File: config.mk
export PLATFORM = asap7
export DESIGN_NAME = rgb_pwm_fader_flat
export DESIGN_NICKNAME = d
export VERILOG_FILES = /design/src/rtl/rgb_fade_pkg.sv /design/src/rtl/rgb_pwm_fader_if.sv /design/src/rtl/fade_channel.sv /design/src/rtl/rgb_pwm_fader.sv /design/src/flat_wrapper.sv
export SDC_FILE = /design/constraint.sdc
export NUM_CORES = 1
export LEC_CHECK = 0
export BUFFER_PORTS_ARGS = -buffer_cell BUFx2_ASAP7_75t_R
export CAP_MARGIN = 30
export CELL_PAD_IN_SITES_DETAIL_PLACEMENT = 1
export CELL_PAD_IN_SITES_GLOBAL_PLACEMENT = 1
export CORE_MARGIN = 1
export CORE_UTILIZATION = 51
export CORNER = TC
export DETAILED_ROUTE_END_ITERATION = 8
export PLACE_DENSITY = 0.78
export SLEW_MARGIN = 20
export SYNTH_ARGS = -nofsm -noshare
export SYNTH_HDL_FRONTEND = slang
export SYNTH_SLANG_ARGS = --single-unit
File: constraint.sdc
# times in ps, capacitances in fF
create_clock -name clk -period 410 [get_ports clk]
set_clock_uncertainty 5 [all_clocks]
set_input_delay 41 -clock clk [delete_from_list [all_inputs] [get_ports clk]]
set_output_delay 41 -clock clk [all_outputs]
set_load 2 [all_outputs]
File: src/rtl/rgb_fade_pkg.sv
// Shared constants and types for the RGB PWM fader: channel indices,
// per-channel ramp state and default timing parameters.
package rgb_fade_pkg;

  localparam int CH_R   = 0;
  localparam int CH_G   = 1;
  localparam int CH_B   = 2;
  localparam int NUM_CH = 3;

  localparam int DEF_PWM_BITS         = 8;
  localparam int DEF_FADE_STEP_CYCLES = 78_125;

  typedef enum logic [1:0] {
    ST_OFF,
    ST_RISING,
    ST_ON,
    ST_FALLING
  } ch_state_e;

endpackage

File: src/rtl/rgb_pwm_fader_if.sv
// Sequencer-side levels and LED pad drives of the RGB PWM fader.
interface rgb_pwm_fader_if;

  logic led_r_in;
  logic led_g_in;
  logic led_b_in;
  logic enable;
  logic pwm_r;
  logic pwm_g;
  logic pwm_b;
  logic fade_busy;

  modport master (
    output led_r_in, led_g_in, led_b_in, enable,
    input  pwm_r, pwm_g, pwm_b, fade_busy
  );

  modport slave (
    input  led_r_in, led_g_in, led_b_in, enable,
    output pwm_r, pwm_g, pwm_b, fade_busy
  );

endinterface

File: src/rtl/fade_channel.sv
// One colour channel: registered request, duty ramp toward 0 or MAX_DUTY,
// PWM compare against the shared counter and a registered pad driver.
//   state      | meaning
//   ST_OFF     | duty == 0 and target == 0
//   ST_RISING  | duty < target, +1 per enabled fade step
//   ST_ON      | duty == target == MAX_DUTY
//   ST_FALLING | duty > target, -1 per enabled fade step
module fade_channel
  import rgb_fade_pkg::*;
#(
  parameter int PWM_BITS   = DEF_PWM_BITS,
  parameter int MAX_DUTY   = (1 << PWM_BITS) - 1,
  parameter bit ACTIVE_LOW = 1'b1
) (
  input  logic                clk,
  input  logic                rst,
  input  logic                led_in,
  input  logic                enable,
  input  logic                step,
  input  logic [PWM_BITS-1:0] pwm_cnt,
  output logic                pad,
  output logic                busy
);

  localparam logic [PWM_BITS-1:0] TOP_DUTY = PWM_BITS'(MAX_DUTY);

  logic                in_q;
  logic [PWM_BITS-1:0] duty;
  logic [PWM_BITS-1:0] duty_nxt;
  logic [PWM_BITS-1:0] target;
  ch_state_e           state;
  logic                lit;

  assign target = in_q ? TOP_DUTY : '0;

  always_ff @(posedge clk or posedge rst) begin
    if (rst) begin
      in_q <= 1'b0;
      duty <= '0;
      pad  <= ACTIVE_LOW;
    end else begin
      if (enable) begin
        in_q <= led_in;
      end
      duty <= duty_nxt;
      pad  <= (enable & lit) ^ ACTIVE_LOW;
    end
  end

  // Reversal needs no extra handling: the direction is re-derived from the
  // current duty every cycle, so a flipped target just turns the ramp around.
  always_comb begin
    if (duty < target) begin
      state = ST_RISING;
    end else if (duty > target) begin
      state = ST_FALLING;
    end else if (duty == '0) begin
      state = ST_OFF;
    end else begin
      state = ST_ON;
    end

    duty_nxt = duty;
    if (step && enable) begin
      case (state)
        ST_RISING:  duty_nxt = duty + PWM_BITS'(1);
        ST_FALLING: duty_nxt = duty - PWM_BITS'(1);
        default:    duty_nxt = duty;
      endcase
    end
  end

  always_comb begin
    lit  = duty > pwm_cnt;
    busy = (state == ST_RISING) || (state == ST_FALLING);
  end

endmodule

File: src/rtl/rgb_pwm_fader.sv
// RGB LED cross-fader: shared PWM counter and fade-step prescaler feeding
// three independent fade channels, plus the registered fade_busy flag.
module rgb_pwm_fader
  import rgb_fade_pkg::*;
#(
  parameter int PWM_BITS         = DEF_PWM_BITS,
  parameter int FADE_STEP_CYCLES = DEF_FADE_STEP_CYCLES,
  parameter int MAX_DUTY         = (1 << PWM_BITS) - 1,
  parameter bit ACTIVE_LOW       = 1'b1
) (
  input  logic            clk,
  input  logic            rst,
  rgb_pwm_fader_if.slave  bus
);

  localparam int PRE_W = (FADE_STEP_CYCLES > 1) ? $clog2(FADE_STEP_CYCLES) : 1;
  // Period is 2^PWM_BITS-1 so that full-scale duty is lit every cycle.
  localparam logic [PWM_BITS-1:0] CNT_LAST = PWM_BITS'((1 << PWM_BITS) - 2);
  localparam logic [PRE_W-1:0]    PRE_LAST = PRE_W'(FADE_STEP_CYCLES - 1);

  logic [PWM_BITS-1:0] pwm_cnt;
  logic [PRE_W-1:0]    prescaler;
  logic                step;
  logic [NUM_CH-1:0]   led_in;
  logic [NUM_CH-1:0]   pad;
  logic [NUM_CH-1:0]   busy;
  logic                fade_busy_q;

  assign step = (prescaler == PRE_LAST);

  always_ff @(posedge clk or posedge rst) begin
    if (rst) begin
      pwm_cnt     <= '0;
      prescaler   <= '0;
      fade_busy_q <= 1'b0;
    end else begin
      pwm_cnt     <= (pwm_cnt == CNT_LAST) ? '0 : pwm_cnt + PWM_BITS'(1);
      prescaler   <= step ? '0 : prescaler + PRE_W'(1);
      fade_busy_q <= |busy;
    end
  end

  assign led_in[CH_R] = bus.led_r_in;
  assign led_in[CH_G] = bus.led_g_in;
  assign led_in[CH_B] = bus.led_b_in;

  for (genvar ch = 0; ch < NUM_CH; ch++) begin : g_ch
    fade_channel #(
      .PWM_BITS   (PWM_BITS),
      .MAX_DUTY   (MAX_DUTY),
      .ACTIVE_LOW (ACTIVE_LOW)
    ) u_ch (
      .clk     (clk),
      .rst     (rst),
      .led_in  (led_in[ch]),
      .enable  (bus.enable),
      .step    (step),
      .pwm_cnt (pwm_cnt),
      .pad     (pad[ch]),
      .busy    (busy[ch])
    );
  end

  assign bus.pwm_r     = pad[CH_R];
  assign bus.pwm_g     = pad[CH_G];
  assign bus.pwm_b     = pad[CH_B];
  assign bus.fade_busy = fade_busy_q;

endmodule

File: src/flat_wrapper.sv
// flat-port wrapper written by rule: the top's interface ports become plain ports
module rgb_pwm_fader_flat import rgb_fade_pkg::*;
#(
  parameter int PWM_BITS         = DEF_PWM_BITS,
  parameter int FADE_STEP_CYCLES = DEF_FADE_STEP_CYCLES,
  parameter int MAX_DUTY         = (1 << PWM_BITS) - 1,
  parameter bit ACTIVE_LOW       = 1'b1
)
  (clk, rst, bus_led_r_in, bus_led_g_in, bus_led_b_in, bus_enable, bus_pwm_r, bus_pwm_g, bus_pwm_b, bus_fade_busy);
  rgb_pwm_fader_if bus_i ();
  input  logic clk;
  input  logic rst;
  input wire logic [$bits(bus_i.led_r_in)-1:0] bus_led_r_in;
  input wire logic [$bits(bus_i.led_g_in)-1:0] bus_led_g_in;
  input wire logic [$bits(bus_i.led_b_in)-1:0] bus_led_b_in;
  input wire logic [$bits(bus_i.enable)-1:0] bus_enable;
  output wire logic [$bits(bus_i.pwm_r)-1:0] bus_pwm_r;
  output wire logic [$bits(bus_i.pwm_g)-1:0] bus_pwm_g;
  output wire logic [$bits(bus_i.pwm_b)-1:0] bus_pwm_b;
  output wire logic [$bits(bus_i.fade_busy)-1:0] bus_fade_busy;
  assign bus_i.led_r_in = bus_led_r_in;
  assign bus_i.led_g_in = bus_led_g_in;
  assign bus_i.led_b_in = bus_led_b_in;
  assign bus_i.enable = bus_enable;
  assign bus_pwm_r = bus_i.pwm_r;
  assign bus_pwm_g = bus_i.pwm_g;
  assign bus_pwm_b = bus_i.pwm_b;
  assign bus_fade_busy = bus_i.fade_busy;
  rgb_pwm_fader #(.PWM_BITS(PWM_BITS), .FADE_STEP_CYCLES(FADE_STEP_CYCLES), .MAX_DUTY(MAX_DUTY), .ACTIVE_LOW(ACTIVE_LOW)) u_core (.clk(clk), .rst(rst), .bus(bus_i));
endmodule
# == Yosys cells after proc, flatten, opt, wreduce, memory -nomap -nowiden ==
# Cells that the tools add are included.
# totals
register_bits,56
elab_cells,74
# op_classes
add_sub_neg,8
n_lt_le_gt_ge,9
eq_ne,8
muxes,17
bitwise,6
n_reduce_logical,14
# op_table
op,count
8-bit greater-than comparator,6
8-bit one-hot mux with 2 select lines,3
8-bit by 1-bit adder with 8-bit output (second input constant),4
8-bit 2-to-1 mux,4
8-bit zero test,3
8-bit < comparator,3
8-bit by 1-bit subtractor with 8-bit output (second input constant),3
2-bit 2-to-1 mux,9
17-bit by 1-bit adder with 17-bit output (second input constant),1
17-bit equality test (second input constant),1
17-bit 2-to-1 mux,1
8-bit equality test (second input constant),1
2-bit by 1-bit equality test with 1-bit output (second input constant),3
2-bit equality test (second input constant),3
2-bit AND reduction,3
2-bit nonzero test,3
1-bit bitwise AND,3
1-bit logical OR,3
1-bit inverter,3
3-bit OR reduction,1
1-bit logical AND,1

# == Logic depth before layout (Yosys ltp) ==
# Gate-level depths: netlist of the first run.
# logic_depth
ltp_word,7
ltp_mapped,8
ltp_nobuf,6

# == By module ==
# From an unflattened synthesis of the first run, not the netlist that was laid out.
# hier_totals
hier_cells,436
area_unflattened_um2,60.070
# modules_own_cells
module,n_inst,cells_each,area_each_um2,seq_area_each_um2
fade_channel,3,109,14.055,3.791
rgb_pwm_fader,1,109,17.904,9.856

# == Least setup slack after synthesis of the first run ==
# Ideal clock, no wire load.
# synth_timing
kind,register to register
startpoint,register u_core.prescaler[0]
endpoint,register u_core.prescaler[16]
setup_ps,18.9
t_arrival_ps,344.6
required_time_ps,386.1
path_slack_ps,41.5
path_stages_with_launch,7
path_buffers,0
cell_sequence,DFFASRHQNx1 -> OR5x1 -> OR5x1 -> OR5x1 -> OR4x1 -> XNOR2x1 -> AND2x2
# synth_via
elab_chain_len,2
elab_cells_between_ends,3
cone_classes,add/sub: 1; eq/ne: 1; mux: 1
# synth_lines
item,line,rtl
from (decl),rgb_pwm_fader.sv:22,logic [PRE_W-1:0] prescaler;
from (signal assigned),rgb_pwm_fader.sv:38,prescaler <= step ? '0 : prescaler + PRE_W'(1);
17-bit by 1-bit adder with 17-bit output / 17-bit equality test (equally long branches),"rgb_pwm_fader.sv:38, rgb_pwm_fader.sv:29",
17-bit 2-to-1 mux (*),rgb_pwm_fader.sv:38,
# Every way passes the cells marked *; elsewhere a longest branch is shown, timed or not.
# A chain may end at the register's enable or synchronous reset.

# == Worst setup path in the final report of the first run ==
# layout_timing
startpoint,register u_core.prescaler[4]
endpoint,register u_core.prescaler[16]
# Same word-level chain as after synthesis.

==> results of run 1 <==
-- logic make-up (layout without fill, tap and decap cells) --
family,Yosys count,after routing,share of synthesized area
and+or+nand+nor,158,158,0.254
AOI/OAI and AO/OA,103,103,0.210
buffers and inverters,66,68,0.0631
DFF,56,56,0.367
xor gates and xnor gates,36,36,0.100
adders and majority gates,2,2,0.00454
other,1,56,0.000757
-- power groups by stage --
stage | clock network (mW) | logic, mW | registers, mW
6_report | 0.0806 | 0.0380 | 0.115
5_1_grt | 0.0875 | 0.0403 | 0.116
4_1_cts | 0.0828 | 0.0378 | 0.115
3_5_place_dp | 0 | 0.0371 | 0.120
3_3_place_gp | 0 | 0.0364 | 0.120
2_1_floorplan | 0 | 0.0335 | 0.119
-- per-stage QoR --
| step | hold slack [ps] | power, mW | cells | setup WS [ps] |
|---|---|---|---|---|
| after detailed placement | 63.2 | 0.157 | 545 | 40.3 |
| after floorplan | 46.5 | 0.152 | 477 | 41.5 |
| after CTS | 2.57 | 0.236 | 557 | 27.2 |
| after global routing | 0.0840 | 0.244 | 557 | 19.0 |
| after global placement | 63.1 | 0.156 | 545 | 43.5 |
| final | 1.24 | 0.234 | 557 | 28.7 |
-- worst max path at each step --
| stage | startpoint | to | cells past startpoint |
|---|---|---|---|
| after detailed placement | u_core.prescaler[4] | u_core.prescaler[16] | 6 |
| after floorplan | u_core.prescaler[0] | u_core.prescaler[16] | 6 |
| after CTS | u_core.prescaler[4] | u_core.prescaler[16] | 6 |
| after global routing | u_core.prescaler[4] | u_core.prescaler[16] | 6 |
| after global placement | u_core.prescaler[3] | u_core.prescaler[16] | 6 |
| final | u_core.prescaler[4] | u_core.prescaler[16] | 6 |
-- registers in the layout, indices dropped and copies added, names as in the netlist --
register / count
u_core.pwm_cnt: 8
u_core.g_ch.u_ch.pad: 3
u_core.prescaler: 17
u_core.g_ch.u_ch.duty: 24
u_core.bus.fade_busy: 1
u_core.g_ch.u_ch.in_q: 3
-- final cells by class --
class | count | area, um2
clock inverter | 2 | 0.408
multi-input combinational | 299 | 32.8
tap | 78 | 2.27
inverter | 40 | 1.76
sequential | 56 | 21.2
clock buffer | 6 | 0.569
tie | 56 | 2.45
fill | 807 | 48.3
timing repair buffer | 20 | 1.56
-- worst register-to-register path, stage by stage, from the launching register on --
cell and delay [ps]:
DFFASRHQNx1 82, OR5x1 64, OR5x1 67, OR5x1 67, OR4x1 47, XNOR2x1 14
AND2x2 21
-- layout by cell type (no fill, tap or decap), types with 2 or more instances in the layout --
cell type    instances
OA211x2             15
OR5x1                6
OR3x1               22
AND5x1               5
OAI21x1              8
AO22x1               3
AND3x1              22
DFFASRHQNx1         56
XOR2x2              11
MAJx2                2
AOI211x1             3
BUFx2               18
AOI21x1              8
AND4x1              18
AO32x1               4
INVx1               39
BUFx3                7
OA222x2              2
OR2x2               18
XNOR2x2             24
NAND2x1             29
OR4x1                7
OA21x2              27
OA22x2               2
NOR2x1               6
AND2x2              23
TIEHIx1             56
AO221x1              5
AO21x1              20
-- layer usage --
layer,share of wire,GRT usage,wire length [um]
M2,0.41,0.197,442
M3,0.53,0.182,577
M4,0.050,0.0136,54
M5,0.011,0.0153,12
M6,0,0,0
M7,0,0,0
==> metrics.md, run 1 <==
| Metric | Value |
|---|---|
| Status | `finished, final reports clean` |
| Die area | `160 um2` |
| Comb power frac | `0.162` |
| FF-to-FF End | `u_core.prescaler[16]` |
| First-pass GRT wire length | `between 1500 and 2000 um` |
| Drc violations | `0` |
| Layout cell share with drive strength beyond 1 | `0.328` |
| Setup crit start kind | `register` |
| Per-cell routed wire length | `1.95 um` |
| Post-Synthesis Cells | `roughly 420` |
| MaxCap Viol Count | `0` |
| Vias in the first global route | `between 3k and 4k` |
| Power Internal | `~0.16 mW` |
| Max IR drop VDD | `1.52 mV` |
| Hold Path Class | `in2async` |
| Async S/R FF share, synth | `1.00` |
| Max frequency | `2620 MHz` |
| NumNets Final | `484` |
| Sink Count | `56` |
| GRT overflow | `0` |
| Pleak | `50.7 nW` |
| Drt pass-1 iters | `3` |
| P&R area growth vs syn | `9.24%` |
| Largest net degree at the start of global routing | `36` |
| Std-Cell Rows | `39` |
| CTS-repair resized insts | `0` |
| CTS tree | `built` |
| Top-area cell type share of the netlist area | `0.367` |
| Cell family contributing the most delay on the critical path | `simple AND/OR/NAND/NOR gates` |
| Crit path required time | `453 ps` |
| Die width | `around 13 um` |
| Final core utilization | `0.566` |
| Crit. End Element | `register` |
| Min cycle time layout | `between 300 and 400 ps` |
| Clock slew at reported path FFs | `approximately 55 ps` |
| Kind of critical path | `reg2reg` |
| Final Max Tran Viols | `0` |
| Synthesized flop and latch total | `56` |
| Crit-path slowest cell | `DFFASRHQNx1` |
| Clk Tree Root Cell | `BUFx2` |
| Routed WL | `approximately 1100 um` |
| Synth cell count leaders | `56 x DFFASRHQNx1, 40 x INVx1, 29 x NAND2x1` |
| Crit path cell chain | `OR5x1 -> OR5x1 -> OR5x1 -> OR4x1 -> XNOR2x1 -> AND2x2` |
| Final setup TNS | `0 ps` |
| Top-count cell post-synth | `DFFASRHQNx1` |
| Sw Ratio | `0.336` |
| Worst skew pair latency | `between 60 and 70 ps` |
| Buf/Inv on CP | `0` |
| Core ar. | `111 um2` |
| Total number of vias | `slightly above 4k` |
| Reg2Reg Depth | `6` |
| Crit-path max FO | `5` |
| Diodes inserted | `0` |
| Top area cells in the synthesized netlist | `DFFASRHQNx1 37%, XNOR2x2 6.7%, OA21x2 4.8%` |
| Power Density | `3710 mW/mm2` |
| CTS Buf Count | `5` |
| Die height | `roughly 13 um` |
| Endpoints failing setup | `0` |
| Final ANT Viol Nets | `0` |
| Final instance area | `63.1 um2` |
| Crit share post-route | `0.930` |
| Worst reg2reg setup slack | `about 29 ps` |
| Worst endpoint data arrival time | `roughly 420 ps` |
| Detail Placement HPWL | `797 um` |
| Initial Utilization | `0.518` |
| Mean Syn Cell Area | `about 0.14 um2` |
| H-tree lvl count | `2` |
| Clock Power Share | `0.345` |
| RSZ-0062 raised after global routing | `false` |
| CTS max path bufs | `2` |
| Initial drt markers | `between 80 and 90` |
| R2R Path Start | `u_core.prescaler[4]` |
| Critical path's most frequent cell | `OR5x1` |
| Yosys cell types | `37` |
| Gpl congestion | `approximately 0.53` |
| Total GRT Usage | `0.0842` |
| Largest stage delay on the critical path | `roughly 82 ps` |
| Port Buffer Count | `9` |
| Final Hold Viols | `0` |
| Area leader, netlist | `DFFASRHQNx1` |
| Cts-stage hold buffer count | `4` |
| Sequential power share | `0.493` |
| Slew @ Worst Pin | `between 150 and 200 ps` |
| Ports | `10` |
| Vias per Instance | `between 7 and 8` |
| Area of placed instances | `around 60 um2` |
| Yosys warns | `1` |
| Mapped Area | `57.8 um2` |
| Max-slew headroom | `0.481` |
| Most used DFF post-synth | `DFFASRHQNx1` |
| Switching power | `a little under 0.08 mW` |
| Setup Buffers After CTS | `0` |
| Register area share after synthesis | `0.367` |
No activity file was read; power rests on OpenSTA's default activity.
==> run 2: changes to the inputs <==
CORE_UTILIZATION = 55   (was 51)
PLACE_DENSITY = 0.83   (was 0.78)
REMOVE_ABC_BUFFERS = 1   (was unset)
clock period = 460 ps   (was 410 ps; I/O delays follow)
==> run 2 against run 1 <==
Compared with the run above:
- power down 14%
- sequential power shrank 10%
- fmax fell by 2.8%
- register-to-register slack gained 39 ps
- first-iteration DRC count rose by 27%
- sequential share of layout area grew 0.53 points
- wire length is 1.1% lower
- critical endpoint unchanged
- largest cell class unchanged
- highest routed layer unchanged
==> metrics.md, run 2 (synthesized netlist as in run 1, its figures left out) <==
| Metric | Value |
|---|---|
| Die area | `150 um2 (-6.1%)` |
| Largest reg by FF count | `u_core.g_ch.u_ch.duty` |
| Critical path's most frequent cell | `OR5x1` |
| Min cycle time layout | `392 ps (+10.8 ps)` |
| Sink Count | `56 (unchanged)` |
| Reg2Reg Depth | `6 (unchanged)` |
| H-tree lvl count | `2 (unchanged)` |
| Clock slew at reported path FFs | `54 ps (about the same)` |
| Layout cell share with drive strength beyond 1 | `0.319 (-0.00853)` |
| Non-Filler Instances | `547 (-1.8%)` |
| Regs by FF count | `u_core.g_ch.u_ch.duty: 24 flops, u_core.prescaler: 17 flops, u_core.pwm_cnt: 8 flops` |
| Worst skew pair latency | `63 ps (about the same)` |
| Gpl congestion | `0.525 (-0.34%)` |
| Final total power | `0.200 mW (-14%)` |
| FF-to-FF End | `u_core.prescaler[16]` |
| Worst hold endpoint | `u_core.g_ch[0].u_ch.in_q` |
| Routed WL | `1080 um (-1.1%)` |
| Crit-path max FO | `7 (+2)` |
| DR WL M4 | `66 um (+22%)` |
| Slew @ Worst Pin | `111 ps (-54.7 ps)` |
| Initial drt markers | `107 (+27%)` |
| Die width | `12.2 um (-3.1%)` |
| Drc violations | `0 (unchanged)` |
| Kind of critical path | `reg2reg` |
| Cell family contributing the most delay on the critical path | `simple AND/OR/NAND/NOR gates` |
| CTS tree | `built` |
| Sequential Area | `21.2 um2 (unchanged)` |
| Hold path cells | `3` |
| Hold Path Class | `in2reg` |
| First-pass GRT wire length | `1780 um (-2.0%)` |
| Crit path cell chain | `OR5x1 -> OR5x1 -> OR5x1 -> OR4x1 -> XNOR2x1 -> AND2x2` |
| CTS-repair resized insts | `0 (unchanged)` |
| Area of placed instances | `61.3 um2 (-0.90%)` |
| Max-slew headroom | `0.652 (+0.171)` |
| Final ANT Viol Nets | `0 (unchanged)` |
| Vias per Instance | `7.37 (+1.6%)` |
| Max frequency | `2550 MHz (-2.8%)` |
| Total GRT Usage | `0.0895 (+0.00527)` |
| Multi-input logic area | `32.8 um2 (unchanged)` |
| Placed cell count | `536 (-1.7%)` |
| Final Max Tran Viols | `0 (unchanged)` |
| Per-cell routed wire length | `1.97 um (+0.70%)` |
| WL M2 | `432 um (-2.3%)` |
| Hold_sp | `bus_led_r_in` |
| Crit path required time | `508 ps (+56 ps)` |
| Core ar. | `102 um2 (-8.5%)` |
| Worst Slack Setup Final | `67.9 ps (+39.2 ps)` |
| NumNets Final | `478 (-1.2%)` |
| DR WL M3 | `567 um (-1.7%)` |
| Largest register FFs | `24 (unchanged)` |
| Crit-path slowest cell | `DFFASRHQNx1` |
| Die height | `12.2 um (-3.1%)` |
| Largest net degree at the start of global routing | `35 (-2.8%)` |
| Leading cell types in the layout, fill and taps excluded | `56 x DFFASRHQNx1, 56 x TIEHIx1, 39 x INVx1` |
| CTS max path bufs | `2 (unchanged)` |
| # fillers | `736 (-8.8%)` |
| Worst endpoint data arrival time | `441 ps (+16 ps)` |
| Total number of vias | `4030 (-0.25%)` |
| Vias in the first global route | `3776 (-1.2%)` |
| Std-Cell Rows | `37 (-5.1%)` |
| Crit. End Element | `register` |
| Max IR drop VDD | `1.64 mV (+7.6%)` |
| Detail Placement HPWL | `790 um (-0.88%)` |
| Diodes inserted | `0 (unchanged)` |
| Crit share post-route | `0.852 (-0.0776)` |
| Port Buffer Count | `9 (unchanged)` |
| Largest stage delay on the critical path | `93 ps (+11 ps)` |
| GRT overflow | `0 (unchanged)` |
| RSZ-0062 raised after global routing | `false` |
| CTS Buf Count | `5 (unchanged)` |
| Clk Tree Root Cell | `BUFx2` |
| R2R Path Start | `u_core.prescaler[0]` |
| Buf/Inv on CP | `0 (unchanged)` |
| Drt pass-1 iters | `4 (+1)` |
| Setup crit start kind | `register` |
| Power Density | `3220 mW/mm2 (-13%)` |
| Final instance area | `62.1 um2 (-1.5%)` |
| Hold WS | `5.51 ps (+4.27 ps)` |
| Status | `finished, final reports clean` |
| Ports | `10 (unchanged)` |
| Initial Utilization | `0.567 (+0.0483)` |
| Pleak | `49.5 nW (-2.4%)` |
| Worst reg2reg setup slack | `68 ps (+39 ps)` |
| Final core utilization | `0.609 (+0.0431)` |
| Endpoints failing setup | `0 (unchanged)` |
| Final setup TNS | `0 ps (unchanged)` |
| MaxCap Viol Count | `0 (unchanged)` |
| Setup slack at placement | `75.7 ps (+35.3 ps)` |
| Final Hold Viols | `0 (unchanged)` |
| P&R area growth vs syn | `7.55%` |
run 2: cell count changes in the layout (fill, tap and decap cells not counted):
cell	previous run	this run
BUFx3	7	2
INVx5	0	1
BUFx10	1	0
CKINVDCx5p33	1	0
run 2: what timing repair did:
action | 4_1_cts | 5_1_grt
setup buffers | 0 | 0
setup endpoints to repair | 0 | 0
hold endpoints to repair | 21 | 0
hold buffers | 3 | 0
run 2: where the power goes:
group	internal, mW	total [mW]	switching [mW]
Clock	0.0160	0.0642	0.0482
Combinational	0.0138	0.0331	0.0193
Sequential	0.101	0.103	0.00186
Total	0.131	0.200	0.0693
run 2: final cells by class:
type	instances	share of cell area
timing repair buffer	14	0.0169
clock inverter	2	0.00305
sequential	56	0.342
tap	74	0.0347
inverter	40	0.0284
multi-input combinational	299	0.529
clock buffer	6	0.00704
tie	56	0.0394
run 2: tightest hold or removal path: stages:
cell    delay, ps
BUFx2          15
AND2x2         18
AO21x1         17
run 2: routing by layer:
metal | part of all wire | vias to the layer above | GRT usage
M4 | 0.061 | 11 | 0.0158
M3 | 0.53 | 146 | 0.194
M6 | 0 | 0 | 0
M5 | 0.0084 | 0 | 0.0119
M2 | 0.40 | 2343 | 0.211
M1 | - | 1530 | -
M7 | 0 | - | 0
run 2: worst max-delay path by stage:
stage                           endpoint           startpoint  cells after the start  slack (ps)
CTS                 u_core.prescaler[16]  u_core.prescaler[0]                      6          70
global placement    u_core.prescaler[16]  u_core.prescaler[0]                      6          82
finish              u_core.prescaler[16]  u_core.prescaler[0]                      6          68
floorplan           u_core.prescaler[16]  u_core.prescaler[0]                      6          92
detailed placement  u_core.prescaler[16]  u_core.prescaler[0]                      6          76
global route        u_core.prescaler[16]  u_core.prescaler[0]                      6          61
==> run 3: changes to the inputs <==
CORE_UTILIZATION = 51   (was 55)
PLACE_DENSITY = 0.78   (was 0.83)
clock period = 390 ps   (was 460 ps; I/O delays follow)
==> run 3 against run 2 <==
Compared with the run above:
- fmax rose by 7.4%
- via count rose by 1.5%
- non-clock buffer count rose by 18
- utilization fell by 3.7 points
- clock power rose by 18%
- die area rose by 6.5%
- global-route usage fell by 0.31 points
- hold slack got worse by 1.7 ps
- clock-buffer cell count did not move
- register-to-register slack got worse by 43 ps
- final cell count rose by 4.0%
- critical path type unchanged
- highest routed layer unchanged
==> metrics.md, run 3 (synthesized netlist as in run 1, its figures left out) <==
| Metric | Value |
|---|---|
| Pleak | `52.5 nW (+6.0%)` |
| Placed cell count | `555 (+3.5%)` |
| Kind of critical path | `reg2reg` |
| Drt pass-1 iters | `4 (unchanged)` |
| Largest stage delay on the critical path | `83 ps (-10 ps)` |
| Initial Utilization | `0.518 (-0.0483)` |
| Min cycle time layout | `365 ps (-26.9 ps)` |
| Final total power | `0.238 mW (+19%)` |
| Vias in the first global route | `3870 (+2.5%)` |
| Ports | `10 (unchanged)` |
| Crit path cell chain | `OR5x1 -> OR5x1 -> OR5x1 -> OR4x1 -> XNOR2x1 -> AND2x2` |
| CTS Buf Count | `5 (unchanged)` |
| Die width | `12.6 um (+3.2%)` |
| Max-slew headroom | `0.515 (-0.137)` |
| Max IR drop VDD | `2.00 mV (+22%)` |
| GRT overflow | `0 (unchanged)` |
| Initial drt markers | `98 (-8.4%)` |
| Total number of vias | `4092 (+1.5%)` |
| Per-cell routed wire length | `1.96 um (-0.38%)` |
| Vias per Instance | `7.19 (-2.4%)` |
| Std-Cell Rows | `39 (+5.4%)` |
| Hold Path Class | `in2reg` |
| Clk Tree Root Cell | `BUFx2` |
| Drc violations | `0 (unchanged)` |
| MaxCap Viol Count | `0 (unchanged)` |
| Port Buffer Count | `9 (unchanged)` |
| Sink Count | `56 (unchanged)` |
| Hold WS | `3.78 ps (-1.73 ps)` |
| Layout cell share with drive strength beyond 1 | `0.344 (+0.0250)` |
| Crit-path slowest cell | `DFFASRHQNx1` |
| Crit share post-route | `0.936 (+0.0840)` |
| Reg2Reg Depth | `6 (unchanged)` |
| Critical path's most frequent cell | `OR5x1` |
| Final Hold Viols | `0 (unchanged)` |
| Setup crit start kind | `register` |
| Slew @ Worst Pin | `155 ps (+43.7 ps)` |
| Final setup TNS | `0 ps (unchanged)` |
| # fillers | `820 (+11%)` |
| Crit-path max FO | `5 (-2)` |
| Clock slew at reported path FFs | `53 ps (about the same)` |
| H-tree lvl count | `2 (unchanged)` |
| Crit. End Element | `register` |
| Hold path cells | `3 (unchanged)` |
| Non-Filler Instances | `569 (+4.0%)` |
| Detail Placement HPWL | `828 um (+4.8%)` |
| Worst skew pair latency | `62 ps (about the same)` |
| Final Max Tran Viols | `0 (unchanged)` |
| Total GRT Usage | `0.0864 (-0.00308)` |
| P&R area growth vs syn | `10.4%` |
| Worst endpoint data arrival time | `408 ps (-33 ps)` |
| CTS tree | `built` |
| Die area | `160 um2 (+6.5%)` |
| First-pass GRT wire length | `1850 um (+3.9%)` |
| Routed WL | `1110 um (+3.6%)` |
| Regs by FF count | `u_core.g_ch.u_ch.duty: 24 flops, u_core.prescaler: 17 flops, u_core.pwm_cnt: 8 flops` |
| Largest net degree at the start of global routing | `35 (unchanged)` |
| RSZ-0062 raised after global routing | `false` |
| CTS max path bufs | `2 (unchanged)` |
| Crit path required time | `433 ps (-76 ps)` |
| Endpoints failing setup | `0 (unchanged)` |
| Largest reg by FF count | `u_core.g_ch.u_ch.duty` |
| Final ANT Viol Nets | `0 (unchanged)` |
| Die height | `12.6 um (+3.2%)` |
| Diodes inserted | `0 (unchanged)` |
| Buf/Inv on CP | `0 (unchanged)` |
| NumNets Final | `496 (+3.8%)` |
| Leading cell types in the layout, fill and taps excluded | `56 x DFFASRHQNx1, 56 x TIEHIx1, 39 x INVx1` |
| Largest register FFs | `24 (unchanged)` |
| Gpl congestion | `0.524 (-0.17%)` |
| Cell family contributing the most delay on the critical path | `simple AND/OR/NAND/NOR gates` |
| Critical path depth in cells | `6 (unchanged)` |
| Max frequency | `2740 MHz (+7.4%)` |
| Power Density | `3730 mW/mm2 (+16%)` |
| Status | `finished, final reports clean` |
| Core ar. | `111 um2 (+9.3%)` |
[run 3: changes by cell type in the layout (fill, tap and decap cells not counted), sizes merged]
cell | previous run | this run
BUF | 20 | 38
[run 3: layer usage]
layer | vias up | share of wire | track usage | wire length [um]
M3 | 147 | 0.54 | 0.188 | 603
M4 | 9 | 0.053 | 0.0128 | 59
M6 | 0 | 0 | 0 | 0
M2 | 2371 | 0.39 | 0.204 | 437
M1 | 1565 | - | - | -
M5 | 0 | 0.012 | 0.0145 | 13
M7 | - | 0 | 0 | 0
[run 3: power breakdown]
group	leakage (nW)	switching, mW	internal [mW]
Sequential	9.73	0.00160	0.119
Clock	0.639	0.0569	0.0188
Combinational	42.1	0.0239	0.0176
Total	52.5	0.0824	0.156
[run 3: layout make-up]
cell class                      instances  area, um2  share of cell area
Multi-Input combinational cell        299       32.8               0.515
Clock inverter                          2      0.190             0.00297
Tap cell                               78       2.27              0.0357
Inverter                               40       1.76              0.0277
Tie cell                               56       2.45              0.0384
Timing Repair Buffer                   32       2.58              0.0405
Clock buffer                            6      0.437             0.00686
Sequential cell                        56       21.2               0.333
[run 3: final timing paths]
kind / from / to / slack, ps
max in group asynchronous: rst / u_core.g_ch[2].u_ch.duty[3] / 253
min in group asynchronous: rst / u_core.g_ch[1].u_ch.in_q / 17
hold reg to reg: u_core.prescaler[8] / u_core.prescaler[8] / 69
setup reg to reg: u_core.prescaler[3] / u_core.prescaler[16] / 25
setup / recovery: u_core.prescaler[3] / u_core.prescaler[16] / 25
hold / removal: bus_enable / u_core.g_ch[0].u_ch.in_q / 4
[run 3: what timing repair did]
action | in CTS | in global routing
endpoints found under the hold margin | 8 | 1
resized for setup | 0 | 0
setup buffers | 0 | 0
hold buffers | 5 | 1
[run 3: worst register-to-register path, stage by stage, from the launching register on]
cell and delay (ps):
DFFASRHQNx1 83, OR5x1 63, OR5x1 55, OR5x1 64, OR4x1 48, XNOR2x1 14
AND2x2 21
[run 3: through the flow]
step	setup slack, ps	area, um2	utilization
finish	24.8	63.8	0.572
global route	16.3	63.8	0.572
CTS	24.1	63.7	0.572
detailed placement	34.9	62.7	0.563
global placement	39.8	62.7	0.563
floorplan	21.5	58.3	-
